## src/rtl/game_pkg.sv

```systemverilog
// Shared encodings and widths for the rock-paper-scissors match path.
package game_pkg;

  localparam int unsigned ScoreW = 3;
  localparam int unsigned RoundW = 4;

  typedef enum logic [1:0] {
    MOVE_NONE     = 2'b00,
    MOVE_ROCK     = 2'b01,
    MOVE_PAPER    = 2'b10,
    MOVE_SCISSORS = 2'b11
  } move_e;

  typedef enum logic [1:0] {
    RES_DRAW    = 2'b00,
    RES_P1      = 2'b01,
    RES_P2      = 2'b10,
    RES_INVALID = 2'b11
  } res_e;

  typedef enum logic [2:0] {
    StIdle,
    StCollect,
    StResolve,
    StWaitRes,
    StScore,
    StMatchOver
  } state_e;

endpackage

```

## src/rtl/rps_move_latch.sv

```systemverilog
// Per-player move capture register with a one-cycle ack pulse.
module rps_move_latch
  import game_pkg::*;
(
  input  logic       clk,
  input  logic       rst_n,
  input  logic       en,
  input  logic       clr,
  input  logic       valid,
  input  logic [1:0] move,
  output logic       cap,
  output logic       latched,
  output logic [1:0] held_move,
  output logic       ack
);

  // Only the first real move of a round is taken; MOVE_NONE is never captured.
  assign cap = en && valid && (move != MOVE_NONE) && !latched;

  // Capture register and ack pulse; clear has priority over capture.
  always_ff @(posedge clk or negedge rst_n) begin
    if (!rst_n) begin
      latched   <= 1'b0;
      held_move <= MOVE_NONE;
      ack       <= 1'b0;
    end else begin
      ack <= cap && !clr;
      if (clr) begin
        latched   <= 1'b0;
        held_move <= MOVE_NONE;
      end else if (cap) begin
        latched   <= 1'b1;
        held_move <= move;
      end
    end
  end

endmodule

```

## src/rtl/rps_match_ctrl.sv

```systemverilog
// Match sequencer: collects moves, drives the resolve datapath, tallies a best-of match.
module rps_match_ctrl
  import game_pkg::*;
#(
  parameter int unsigned WIN_TARGET  = 3,
  parameter int unsigned TIMEOUT_CYC = 255
) (
  input  logic              clk,
  input  logic              rst_n,
  input  logic              start,
  input  logic              p1_valid,
  input  logic [1:0]        p1_move,
  input  logic              p2_valid,
  input  logic [1:0]        p2_move,
  output logic              p1_ack,
  output logic              p2_ack,
  output logic              res_req,
  output logic [1:0]        res_move_a,
  output logic [1:0]        res_move_b,
  input  logic              res_done,
  input  logic [1:0]        res_win,
  output logic [ScoreW-1:0] score_p1,
  output logic [ScoreW-1:0] score_p2,
  output logic [RoundW-1:0] round_cnt,
  output logic              busy,
  output logic [1:0]        match_winner,
  output logic              match_done
);

  localparam logic [ScoreW-1:0] WinTgt  = ScoreW'(WIN_TARGET);
  localparam logic [16:0]       TmoLast = 17'(TIMEOUT_CYC);

  state_e              state_q, state_d;
  logic [15:0]         tmo_q, tmo_d;
  logic [1:0]          rnd_q, rnd_d;
  logic [ScoreW-1:0]   score_p1_q, score_p1_d, score_p2_q, score_p2_d;
  logic [RoundW-1:0]   round_q, round_d;
  logic [1:0]          winner_q, winner_d;
  logic                done_q, done_d;
  logic                latch_clr, collect_en;
  logic                p1_cap, p2_cap, p1_latched, p2_latched;
  logic                l1_next, l2_next, tmo_hit;
  logic [ScoreW-1:0]   p1_inc, p2_inc;

  assign collect_en = (state_q == StCollect);

  rps_move_latch u_latch_p1 (
    .clk      (clk),
    .rst_n    (rst_n),
    .en       (collect_en),
    .clr      (latch_clr),
    .valid    (p1_valid),
    .move     (p1_move),
    .cap      (p1_cap),
    .latched  (p1_latched),
    .held_move(res_move_a),
    .ack      (p1_ack)
  );

  rps_move_latch u_latch_p2 (
    .clk      (clk),
    .rst_n    (rst_n),
    .en       (collect_en),
    .clr      (latch_clr),
    .valid    (p2_valid),
    .move     (p2_move),
    .cap      (p2_cap),
    .latched  (p2_latched),
    .held_move(res_move_b),
    .ack      (p2_ack)
  );

  assign l1_next = p1_latched || p1_cap;
  assign l2_next = p2_latched || p2_cap;
  assign tmo_hit = (({1'b0, tmo_q} + 17'd1) == TmoLast);
  assign p1_inc  = score_p1_q + ScoreW'(1);
  assign p2_inc  = score_p2_q + ScoreW'(1);

  // Next-state, counters and scoring.
  always_comb begin
    state_d    = state_q;
    tmo_d      = tmo_q;
    rnd_d      = rnd_q;
    score_p1_d = score_p1_q;
    score_p2_d = score_p2_q;
    round_d    = round_q;
    winner_d   = winner_q;
    done_d     = 1'b0;
    latch_clr  = 1'b0;
    res_req    = 1'b0;

    unique case (state_q)
      StIdle, StMatchOver: begin
        if (start) begin
          state_d    = StCollect;
          tmo_d      = '0;
          latch_clr  = 1'b1;
          score_p1_d = '0;
          score_p2_d = '0;
          round_d    = '0;
          winner_d   = 2'b00;
        end
      end
      StCollect: begin
        if (p1_latched && p2_latched) begin
          state_d = StResolve;
        end else if (tmo_hit) begin
          // A second capture on the timeout edge still goes to resolve next edge.
          if (l1_next && l2_next) begin
            state_d = StCollect;
          end else if (l1_next) begin
            state_d = StScore;
            rnd_d   = RES_P1;
          end else if (l2_next) begin
            state_d = StScore;
            rnd_d   = RES_P2;
          end else begin
            tmo_d = '0;  // void round, nobody moved
          end
        end else begin
          tmo_d = tmo_q + 16'd1;
        end
      end
      StResolve: begin
        res_req = 1'b1;
        state_d = StWaitRes;
      end
      StWaitRes: begin
        if (res_done) begin
          rnd_d   = (res_win == RES_INVALID) ? RES_DRAW : res_win;
          state_d = StScore;
        end
      end
      StScore: begin
        if (round_q != '1) round_d = round_q + RoundW'(1);
        if (rnd_q == RES_P1) score_p1_d = p1_inc;
        if (rnd_q == RES_P2) score_p2_d = p2_inc;
        if ((rnd_q == RES_P1) && (p1_inc == WinTgt)) begin
          winner_d = RES_P1;
          done_d   = 1'b1;
          state_d  = StMatchOver;
        end else if ((rnd_q == RES_P2) && (p2_inc == WinTgt)) begin
          winner_d = RES_P2;
          done_d   = 1'b1;
          state_d  = StMatchOver;
        end else begin
          latch_clr = 1'b1;
          tmo_d     = '0;
          state_d   = StCollect;
        end
      end
      default: state_d = StIdle;
    endcase
  end

  // State and match registers.
  always_ff @(posedge clk or negedge rst_n) begin
    if (!rst_n) begin
      state_q    <= StIdle;
      tmo_q      <= '0;
      rnd_q      <= 2'b00;
      score_p1_q <= '0;
      score_p2_q <= '0;
      round_q    <= '0;
      winner_q   <= 2'b00;
      done_q     <= 1'b0;
    end else begin
      state_q    <= state_d;
      tmo_q      <= tmo_d;
      rnd_q      <= rnd_d;
      score_p1_q <= score_p1_d;
      score_p2_q <= score_p2_d;
      round_q    <= round_d;
      winner_q   <= winner_d;
      done_q     <= done_d;
    end
  end

  assign score_p1     = score_p1_q;
  assign score_p2     = score_p2_q;
  assign round_cnt    = round_q;
  assign match_winner = winner_q;
  assign match_done   = done_q;
  assign busy         = (state_q == StCollect) || (state_q == StResolve) ||
                        (state_q == StWaitRes) || (state_q == StScore);

endmodule

```

## config.mk

```make
export PLATFORM = asap7
export DESIGN_NAME = rps_match_ctrl
export DESIGN_NICKNAME = d
export VERILOG_FILES = /design/src/rtl/game_pkg.sv /design/src/rtl/rps_move_latch.sv /design/src/rtl/rps_match_ctrl.sv
export SDC_FILE = /design/constraint.sdc
export NUM_CORES = 1
export LEC_CHECK = 0
export BUFFER_PORTS_ARGS = -buffer_cell BUFx2_ASAP7_75t_R
export CORE_MARGIN = 1.5
export CORE_UTILIZATION = 55
export CORNER = BC
export DETAILED_ROUTE_END_ITERATION = 10
export GPL_ROUTABILITY_DRIVEN = 0
export GPL_TIMING_DRIVEN = 0
export PLACE_DENSITY = 0.77
export SLEW_MARGIN = 15
export SYNTH_ARGS = -nofsm -noshare
export SYNTH_HDL_FRONTEND = slang
export SYNTH_SLANG_ARGS = --single-unit
export TNS_END_PERCENT = 10
```

## constraint.sdc

```tcl
# times in ps, capacitances in fF
create_clock -name clk -period 530 [get_ports clk]
set_input_delay 79.5 -clock clk [delete_from_list [all_inputs] [get_ports clk]]
set_output_delay 79.5 -clock clk [all_outputs]
set_load 3 [all_outputs]
```

Word-level counts from Yosys, hierarchy flattened
Cells that the tools add are included.
{ "word_totals": {"word_cells": 139, "reg_bits": 42, "inputBits": 12} }
{ "op_classes": {"add_sub_neg": 5, "mux": 55, "reduce_logical": 36, "n_eq_ne": 29} }
{ "op_table": {"columns": ["cell", "n"], "rows": [
  ["16-bit two-way mux", 8],
  ["16-bit one-hot mux with 3 select lines", 1],
  ["3-bit two-way mux", 12],
  ["2-bit two-way mux", 14],
  ["2-bit != test (second input constant)", 10],
  ["3-bit != test (second input constant)", 6],
  ["16-bit by 1-bit adder with 17-bit output (second input constant)", 1],
  ["17-bit by 8-bit equality test with 1-bit output (second input constant)", 1],
  ["16-bit by 1-bit adder with 16-bit output (second input constant)", 1],
  ["3-bit one-hot mux with 5 select lines", 1],
  ["3-bit by 2-bit equality test with 1-bit output (second input constant)", 4],
  ["1-bit logical AND", 12],
  ["3-bit one-hot mux with 2 select lines", 2],
  ["3-bit AND reduction", 4],
  ["2-bit nonzero test", 6],
  ["1-bit two-way mux", 11],
  ["4-bit two-way mux", 2],
  ["2-bit one-hot mux with 2 select lines", 2],
  ["4-bit one-hot mux with 2 select lines", 1],
  ["8-bit AND reduction", 1],
  ["3-bit by 1-bit adder with 3-bit output (second input constant)", 2],
  ["3-bit equality test (second input constant)", 2],
  ["6-bit AND reduction", 1],
  ["1-bit logical OR", 5],
  ["12 further kinds", 15]
]} }

Depth between registers and ports, before layout
Gate-level depths: netlist (run 1).
{ "depth": {"word_depth": 11, "ltp_mapped": 9} }

Hierarchy
A second synthesis (run 1) with hierarchy kept.
{ "hier_totals": {"cells_unflattened": 289, "hier_area_um2": 37.514} }
{ "by_module_without_submodules": {"columns": ["module", "cells_each", "area_per_inst_um2", "instances", "seq_area_each_um2"], "rows": [
  ["rps_match_ctrl", 245, 31.566, 1, 12.889],
  ["rps_move_latch", 22, 2.974, 2, 1.516]
]} }

Worst setup path after synthesis (run 1)
Ideal clock, no wire load.
{ "synth_path": {"path_kind": "register to register", "from": "reg tmo_q[2]", "to": "reg tmo_q[2]", "setup_ps": 15.5, "required_time_ps": 514.5, "path_buffers": 2, "synth_period_minus_slack_ps": 279.9, "t_arrival_ps": 264.3, "path_stages_with_launch": 10, "slack_ps": 250.1, "path_cell_list": "DFFASRHQNx1 BUFx6f OR4x2 OR4x2 OR5x1 AOI211x1 AND4x2 AOI21x1 BUFx6f OAI22x1"} }
{ "synth_via": {"elab_chain_cells": 5, "word_cells_on_any_way": 10, "classes_between": "add/sub: 2; eq/ne: 4; mux: 3; reduce/logical: 1"} }
{ "synth_rtl": {"columns": ["element", "line", "text"], "rows": [
  ["from (decl)", "rps_match_ctrl.sv:34", "logic [15:0] tmo_q, tmo_d;"],
  ["from (signal assigned)", "rps_match_ctrl.sv:169", "tmo_q <= tmo_d;"],
  ["16-bit by 1-bit adder with 17-bit output", "rps_match_ctrl.sv:75", "assign tmo_hit = (({1'b0, tmo_q} + 17'd1) == TmoLast);"],
  ["17-bit by 8-bit equality test with 1-bit output", "rps_match_ctrl.sv:75", null],
  ["16-bit two-way mux", "rps_match_ctrl.sv:107", "end else if (tmo_hit) begin"],
  ["16-bit two-way mux", "rps_match_ctrl.sv:105", "if (p1_latched && p2_latched) begin"],
  ["16-bit one-hot mux with 3 select lines", "rps_match_ctrl.sv:92", "unique case (state_q)"]
]} }
Parallel ways exist; a longest one is shown, timed or not. The select of a mux whose other input is x is not followed.
A chain may end at the register's enable or synchronous reset.

Worst setup path after layout (run 1)
{ "layout_path": {"from": "reg tmo_q[1]", "to": "reg tmo_q[8]"} }
Same word-level chain as after synthesis.

==> results.cfg, run 1 <==
[power]
p_clk_share_pct = 12.5
sequentialPowerShare_pct = 25.1
intPower_mw = 0.318
p_per_area_mw_per_mm2 = 13000
vdd_drop_max_mv = 3.66
p_sw_mw = 0.281
combPwrFrac_pct = 62.3
swShare_pct = 46.9
p_leak_nw = 23.7

[setup_path]
critical_path_class = reg -> reg
cp_max_fo = 10
cp.arrival_ps = 341
start_kind = flip-flop
cp.required_ps = 567
crit_path_end_kind = flip-flop

[cells_and_area]
layout-drive-gt1-share_pct = 31.7
nNetsFinal = 386
nFillCells = 387
layout_common_cells = BUFx2, INVx1, DFFASRHQNx1, TIEHIx1, AND3x1
diodes = 0
utilization_pct = 67.5
syn_to_final_growth_pct = 17.1
final_common_cell = BUFx2

[timing]
finalClockSkew_ps = 3.97
fin_crit_sh_pct = 57.4
finalSetupViolCount = 0
fin_setup_tns_ps = 0
slew_violations = 0
finalCriticalPeriod_ps = 304
rsz0062_at_grt = false
whs_ps = 43.5
tightest_slew_ps = 137
fin_ws_ps = 226
relSlewSlack_pct = 57.2
hold_viol_final = 0
fmax_mhz = 3280

[logic_synthesis]
ys_ff_latch = 42
syn_inst = 294
synth_area_leaders = DFFASRHQNx1, INVx1, AND3x1
yosysWarningCount = 1
yosysTopAreaCellShare_pct = 40.5
synthArstFlopShare_pct = 100
synthFlopType = DFFASRHQNx1
yosys.area.top_type = DFFASRHQNx1
ys_types = 39
avgSynthCellArea_sq_um = 0.134
syn_area_sq_um = 39.4
synth_seq_area_share_pct = 40.5

[route]
via_per_inst = 6.78
wl_m4_um = 74
dr_wl_m3_um = 365
wl_m2_um = 270
drc_errors = 0
firstDrtPassIters = 2
ant_nets = 0
via_count = 2948
dr.first_iter.drc_count = 140
wirelength_um = 733
top_layer_used = M5
routedWlPerCell_um = 1.69

[clock_tree]
cts_setup_buffers = 0
post_cts_resized = 0
cts-htree-levels = 2
clkLatencyLatePin_ps = 40
cts_inserted_buffers = 5
ctsLongestPathBuffers = 2
cts_tree = done
cts_hold_buf = 0
root_buffer = BUFx2
path_clk_slew_ps = 29
clock_sinks = 42

[floorplan]
start_util_pct = 57.7
pin_count = 33
rows = 30
die_h_um = 11.5
fp.dieArea_sq_um = 131
core_sq_um = 68.2
die_w_um = 11.5

[global_route]
grt_max_degree = 43
grt-ovfl-total = 0
grt_pass1_vias = 2684
grt_usage_pct = 6.85
grt_first_pass_wirelength_um = 1220

[worst_hold_path]
holdCritPathClass = reg -> reg

[placed_design]
io_buffers = 32
dp_hpwl_um = 559
post-place-ws_ps = 231

[flow_run]
cap_violations = 0

[run_status]
status = finished, final reports clean
[registers in the layout, indices dropped and copies added, names as in the netlist, 2 cells and up]
name	cells
u_latch_p1.held_move	2
score_p2	3
tmo_q	16
u_latch_p2.held_move	2
rnd_q	2
state_q	3
round_cnt	4
match_winner	2
score_p1	3
[worst max-delay path: stages, from the launching register on]
cell and delay (ps):
DFFASRHQNx1 61, OR4x2 45, OR4x2 40, OR5x1 38
AOI211x1 21, AND4x2 41, AOI21x1 12, BUFx6f 19
OA21x2 19
[cells by family after synthesis]
family | synth area share [%]
and+or+nand+nor | 27.0
AOI/OAI and AO/OA | 22.0
buffers and inverters | 7.97
DFF | 40.5
xor gates and xnor gates | 2.45
other | 0.111
[final cells by class]
| cell class | count | area [sq um] | share of cell area, % |
|---|---|---|---|
| Buffer | 13 | 1.17 | 2.53 |
| Inverter | 45 | 1.97 | 4.27 |
| Tap cell | 60 | 1.75 | 3.80 |
| Multi-Input combinational cell | 193 | 20.3 | 44.0 |
| Sequential cell | 42 | 15.9 | 34.6 |
| Timing Repair Buffer | 32 | 2.33 | 5.06 |
| Tie cell | 42 | 1.84 | 3.99 |
| Clock buffer | 8 | 0.846 | 1.84 |
[power groups by stage]
| stage | clock network (mW) | registers (mW) | logic, mW |
|---|---|---|---|
| 5_1_grt | 0.0798 | 0.153 | 0.390 |
| 2_1_floorplan | 0 | 0.150 | 0.321 |
| 4_1_cts | 0.0764 | 0.150 | 0.374 |
| 6_report | 0.0751 | 0.150 | 0.373 |
| 3_3_place_gp | 0 | 0.153 | 0.369 |
| 3_5_place_dp | 0 | 0.153 | 0.373 |
[layer usage]
layer,up-vias,GRT usage (%)
M1,1136,-
M2,1619,15.8
M3,168,13.5
M4,25,2.21
M5,0,1.88
M6,0,0
M7,-,0
[cell usage after synthesis, types with 6 or more instances]
cell         count
OR2x2           10
AND3x1          19
DFFASRHQNx1     42
BUFx2            8
OA21x2          16
NOR2x1          12
AND2x2          14
AO32x1           7
OR3x1           15
INVx1           45
AOI21x1         10
NAND2x1         13
AO21x1          15
OAI21x1          8
OR4x2            6
[stage by stage]
stage | cells | instance area (sq um) | total power [mW]
after floorplan | 335 | 41.1 | 0.470
after global routing | 435 | 46.1 | 0.622
after CTS | 435 | 46.1 | 0.600
after detailed placement | 427 | 45.2 | 0.526
after global placement | 427 | 45.2 | 0.522
final | 435 | 46.1 | 0.599
[path summary, 6_finish.rpt]
kind | from | end | slack (ps) | depth (start not counted)
worst max-delay path | tmo_q[1]$_DFFE_PN0P_ | tmo_q[8]$_DFFE_PN0P_ | 226 | 8
worst min register to register | round_cnt[3]$_DFFE_PN0P_ | round_cnt[3]$_DFFE_PN0P_ | 44 | 1
min in group asynchronous | rst_n | u_latch_p2.held_move[0]$_DFFE_PN0P_ | 62 | 1
max in group asynchronous | rst_n | match_done$_DFF_PN0_ | 440 | 1
worst min-delay path | round_cnt[3]$_DFFE_PN0P_ | round_cnt[3]$_DFFE_PN0P_ | 44 | 1
worst max register to register | tmo_q[1]$_DFFE_PN0P_ | tmo_q[8]$_DFFE_PN0P_ | 226 | 8
Power figures use the tool's default switching activity.
==> run 2, diff against run 1 <==
==> constraint.sdc (replaced) <==
# times in ps, capacitances in fF
create_clock -name clk -period 295 [get_ports clk]
set_input_delay 44.25 -clock clk [delete_from_list [all_inputs] [get_ports clk]]
set_output_delay 44.25 -clock clk [all_outputs]
set_load 3 [all_outputs]
==> run 2 against run 1 <==
- global-route usage hardly changed
- via count is 2.3% higher
- critical endpoint is now tmo_q[10]$_DFFE_PN0P_
- largest cell class unchanged
- critical path type unchanged
- sequential share of layout area is 0.89 points lower
- utilization is 1.8 points higher
- first-iteration DRC count is 3.6% higher
==> results.cfg, run 2 (synthesis gave the netlist of run 1 again) <==
[cells_and_area]
nFillCells = 379
nNetsFinal = 400
regMostFlops = tmo_q
layout_common_cells = BUFx2, INVx1, DFFASRHQNx1, TIEHIx1, AND3x1
syn_to_final_growth_pct = 20.2
regArea_sq_um = 15.9
final_common_cell = BUFx2
layout-drive-gt1-share_pct = 34.2
largest_register_ffs = 16
diodes = 0
multi_input_area_sq_um = 20.3
stdcell_count = 449
design_area_sq_um = 47.3
utilization_pct = 69.3

[route]
routedWlPerCell_um = 1.66
firstDrtPassIters = 4
dr.first_iter.drc_count = 145
wirelength_um = 744
via_count = 3017
drc_errors = 0
via_per_inst = 6.72
ant_nets = 0

[floorplan]
rows = 30
die_h_um = 11.5
pin_count = 33
start_util_pct = 57.7
fp.dieArea_sq_um = 131
die_w_um = 11.5
core_sq_um = 68.2

[timing]
hold_viol_final = 0
rsz0062_at_grt = false
slew_violations = 0
tightest_slew_ps = 135
fmax_mhz = 3470
fin_crit_sh_pct = 97.7
finalSetupViolCount = 0
finalClockSkew_ps = 4.19
finalCriticalPeriod_ps = 288
relSlewSlack_pct = 57.7
whs_ps = 18.0
fin_setup_tns_ps = 0
fin_ws_ps = 6.70

[setup_path]
slowest_delay_ps = 47
cp.arrival_ps = 314
cp_max_fo = 6
path_buf_inv = 2
cp_top_family = simple AND/OR/NAND/NOR gates
start_kind = flip-flop
cpMaxStageDelayCell = DFFASRHQNx1
critical_path_class = reg -> reg
crit_path_end_kind = flip-flop
cp.required_ps = 321
crit_chain = BUFx3, OR5x1, OR3x1, XNOR2x2, AOI211x1, AND4x2, AOI21x1, BUFx3, OAI21x1
crit_top_cell = BUFx3

[run_status]
status = finished, final reports clean

[power]
power_mw = 1.10
vdd_drop_max_mv = 6.32
p_leak_nw = 25.4
p_per_area_mw_per_mm2 = 23200

[flow_run]
cap_violations = 0

[global_route]
grt_max_degree = 43
grt_first_pass_wirelength_um = 1230
grt-ovfl-total = 0
grt_pass1_vias = 2700
grt_usage_pct = 6.88

[placed_design]
post-place-ws_ps = -3.59
placed_area_sq_um = 45.2
dp_cells = 427
io_buffers = 32
dp_hpwl_um = 559

[clock_tree]
clkLatencyLatePin_ps = 41
cts-htree-levels = 2
clock_sinks = 42
path_clk_slew_ps = 29
root_buffer = BUFx2
cts_tree = done
ctsLongestPathBuffers = 2
cts_inserted_buffers = 5

[worst_hold_path]
holdCritPathClass = in -> reg
==> run 2: final cells by class <==
cell class              count  share of cell area [%]
flip-flops and latches     42                    33.7
repair buffers             46                    7.52
clock buffers               8                    1.79
inverters                  45                    4.16
tie cells                  42                    3.88
multi-input cells         193                    42.8
well taps                  60                    3.70
plain buffers              13                    2.47
==> run 2: final timing paths <==
path / startpoint / to / slack, ps / cells past startpoint
max: tmo_q[1]$_DFFE_PN0P_ / tmo_q[10]$_DFFE_PN0P_ / 7 / 9
min: p1_move[0] / u_latch_p1.held_move[0]$_DFFE_PN0P_ / 18 / 2
max reg2reg: tmo_q[1]$_DFFE_PN0P_ / tmo_q[10]$_DFFE_PN0P_ / 7 / 9
min reg2reg: round_cnt[3]$_DFFE_PN0P_ / round_cnt[3]$_DFFE_PN0P_ / 44 / 1
max in group asynchronous: rst_n / tmo_q[7]$_DFFE_PN0P_ / 242 / 1
min in group asynchronous: rst_n / u_latch_p2.held_move[0]$_DFFE_PN0P_ / 27 / 1
==> run 2: power by group <==
group          switching [mW]  leakage, nW  internal (mW)  total (mW)
clock network          0.0697        0.641         0.0654       0.135
registers              0.0437         4.40          0.224       0.268
logic                   0.397         20.4          0.298       0.695
total                   0.511         25.4          0.587        1.10
==> run 2: what timing repair did <==
action                     CTS  global route
pin swaps                    3             4
hold buffers                 0             0
setup buffers                3            10
gates cloned                 0             1
resized for setup            0             1
setup endpoints to repair   10            10
==> run 2: routing by layer <==
layer / global-route usage (%) / routed length (um)
M2: 15.9 / 275
M6: 0 / 0
M3: 13.6 / 371
M4: 2.21 / 75
M5: 1.88 / 22
M7: 0 / 0
==> run 3, diff against run 2 <==
--- a/config.mk
+++ b/config.mk
@@ -5,14 +5,14 @@
 export SDC_FILE = /design/constraint.sdc
 export NUM_CORES = 1
 export LEC_CHECK = 0
-export BUFFER_PORTS_ARGS = -buffer_cell BUFx2_ASAP7_75t_R
 export CORE_MARGIN = 1.5
 export CORE_UTILIZATION = 55
 export CORNER = BC
 export DETAILED_ROUTE_END_ITERATION = 10
+export DONT_BUFFER_PORTS = 1
 export GPL_ROUTABILITY_DRIVEN = 0
 export GPL_TIMING_DRIVEN = 0
-export PLACE_DENSITY = 0.77
+export PLACE_DENSITY = 0.73
 export SLEW_MARGIN = 15
 export SYNTH_ARGS = -nofsm -noshare
 export SYNTH_HDL_FRONTEND = slang
==> run 3 against run 2 <==
- utilization is 3.5 points lower
- wire length stayed put
- maximum frequency is 1.4% higher
- flip-flop and latch count stayed put
- clock power is 15% lower
- sequential share of layout area is 1.8 points higher
- largest cell class unchanged
- largest power group unchanged
- highest routed layer unchanged
==> results.cfg, run 3 (synthesis gave the netlist of run 1 again) <==
[timing]
fin_crit_sh_pct = 96.4
fin_setup_tns_ps = 0
slew_violations = 0
hold_viol_final = 0
finalSetupViolCount = 0
tightest_slew_ps = 136
rsz0062_at_grt = false
relSlewSlack_pct = 57.6
fmax_mhz = 3520
finalClockSkew_ps = 4.86
finalCriticalPeriod_ps = 284

[placed_design]
io_buffers = 0
dp_hpwl_um = 550
dp_cells = 395

[cells_and_area]
nNetsFinal = 370
largest_register_ffs = 16
diodes = 0
stdcell_count = 419
layout_common_cells = INVx1, DFFASRHQNx1, TIEHIx1
final_common_cell = INVx1
regMostFlops = tmo_q
layout-drive-gt1-share_pct = 28.7
utilization_pct = 65.9
syn_to_final_growth_pct = 14.2
nFillCells = 384

[run_status]
status = finished, final reports clean

[setup_path]
start_kind = flip-flop
rr_startpoint = tmo_q[2]$_DFFE_PN0P_
r2r_cells = 9
critical_path_class = reg -> reg
cp.required_ps = 325
crit_path_end_kind = flip-flop
cp_max_fo = 10
crit_end = tmo_q[7]$_DFFE_PN0P_
r2r-end = tmo_q[7]$_DFFE_PN0P_
r2r_slack_ps = 11
startpoint = tmo_q[2]$_DFFE_PN0P_
cp.arrival_ps = 314

[floorplan]
core_sq_um = 68.2
rows = 30
die_w_um = 11.5
start_util_pct = 57.7
pin_count = 33
die_h_um = 11.5
fp.dieArea_sq_um = 131

[clock_tree]
cts_inserted_buffers = 5
clkLatencyLatePin_ps = 41
clock_sinks = 42
cts-htree-levels = 2
cts_tree = done
path_clk_slew_ps = 31
ctsLongestPathBuffers = 2
root_buffer = BUFx2
post_cts_resized = 0

[power]
p_leak_nw = 23.8
power_mw = 1.04
p_per_area_mw_per_mm2 = 23100
vdd_drop_max_mv = 5.90

[global_route]
grt_first_pass_wirelength_um = 1190
grt-ovfl-total = 0
grt_pass1_vias = 2562
grt_max_degree = 43
grt_usage_pct = 6.71

[worst_hold_path]
holdCritPathClass = in -> reg

[route]
drc_errors = 0
routedWlPerCell_um = 1.78
firstDrtPassIters = 4
via_count = 2867
via_per_inst = 6.84
dr.first_iter.drc_count = 79
ant_nets = 0
wirelength_um = 744

[flow_run]
cap_violations = 0
[run 3: layout make-up]
| type | instances | area (sq um) | area share [%] |
|---|---|---|---|
| buffer | 13 | 1.17 | 2.60 |
| clock buffer | 6 | 0.539 | 1.20 |
| clock inverter | 2 | 0.146 | 0.324 |
| inverter | 45 | 1.97 | 4.38 |
| multi-input combinational | 193 | 20.3 | 45.1 |
| sequential | 42 | 15.9 | 35.4 |
| tap | 60 | 1.75 | 3.89 |
| tie | 42 | 1.84 | 4.09 |
| timing repair buffer | 16 | 1.36 | 3.02 |
[run 3: worst min path at each step]
stage,endpoint,start,cells past startpoint
2_1_floorplan,match_done$_DFF_PN0_,rst_n,0
4_1_cts,u_latch_p1.held_move[0]$_DFFE_PN0P_,p1_move[0],1
6_report,u_latch_p2.held_move[0]$_DFFE_PN0P_,p2_move[0],1
5_1_grt,u_latch_p2.held_move[1]$_DFFE_PN0P_,p2_move[1],1
3_5_place_dp,u_latch_p2.held_move[1]$_DFFE_PN0P_,rst_n,0
3_3_place_gp,u_latch_p2.held_move[0]$_DFFE_PN0P_,rst_n,0
[run 3: metrics by stage]
stage / cell area, sq um / hold slack [ps] / setup WS, ps
final: 44.9 / 3.10 / 10.6
after global routing: 44.9 / 0.101 / 1.99
after CTS: 44.0 / 2.52 / 4.42
after detailed placement: 42.9 / 28.4 / -3.27
after global placement: 42.9 / 28.3 / -1.51
after floorplan: 41.1 / 27.3 / 15.1
[run 3: critical path: stages, from the launching register on]
cell and delay, ps:
DFFASRHQNx1 47, BUFx6f 18, OR4x2 33, OR4x2 34, OR5x1 37, AOI211x1 19
AND4x2 39, AOI21x1 12, BUFx6f 19, OAI22x1 11
[run 3: routing by layer]
layer	track usage [%]	wire, um	part of all wire (%)	vias to the layer above
M2	14.9	276	37	1579
M1	-	-	-	1104
M5	2.00	29	3.9	0
M3	13.7	368	49	157
M4	2.00	70	9.4	27
M6	0	0	0	0
M7	0	0	0	-
[run 3: power breakdown]
| part | switching (mW) | leakage [nW] | internal, mW |
|---|---|---|---|
| Sequential | 0.0444 | 4.40 | 0.224 |
| Combinational | 0.388 | 18.9 | 0.267 |
| Clock | 0.0733 | 0.468 | 0.0422 |
[run 3: repair_timing]
item / CTS / global route
hold buffers: 1 / 2
endpoints found under the setup margin: 10 / 10
endpoints found under the hold margin: 42 / 2
setup buffers: 4 / 9
pin swaps: 3 / 2
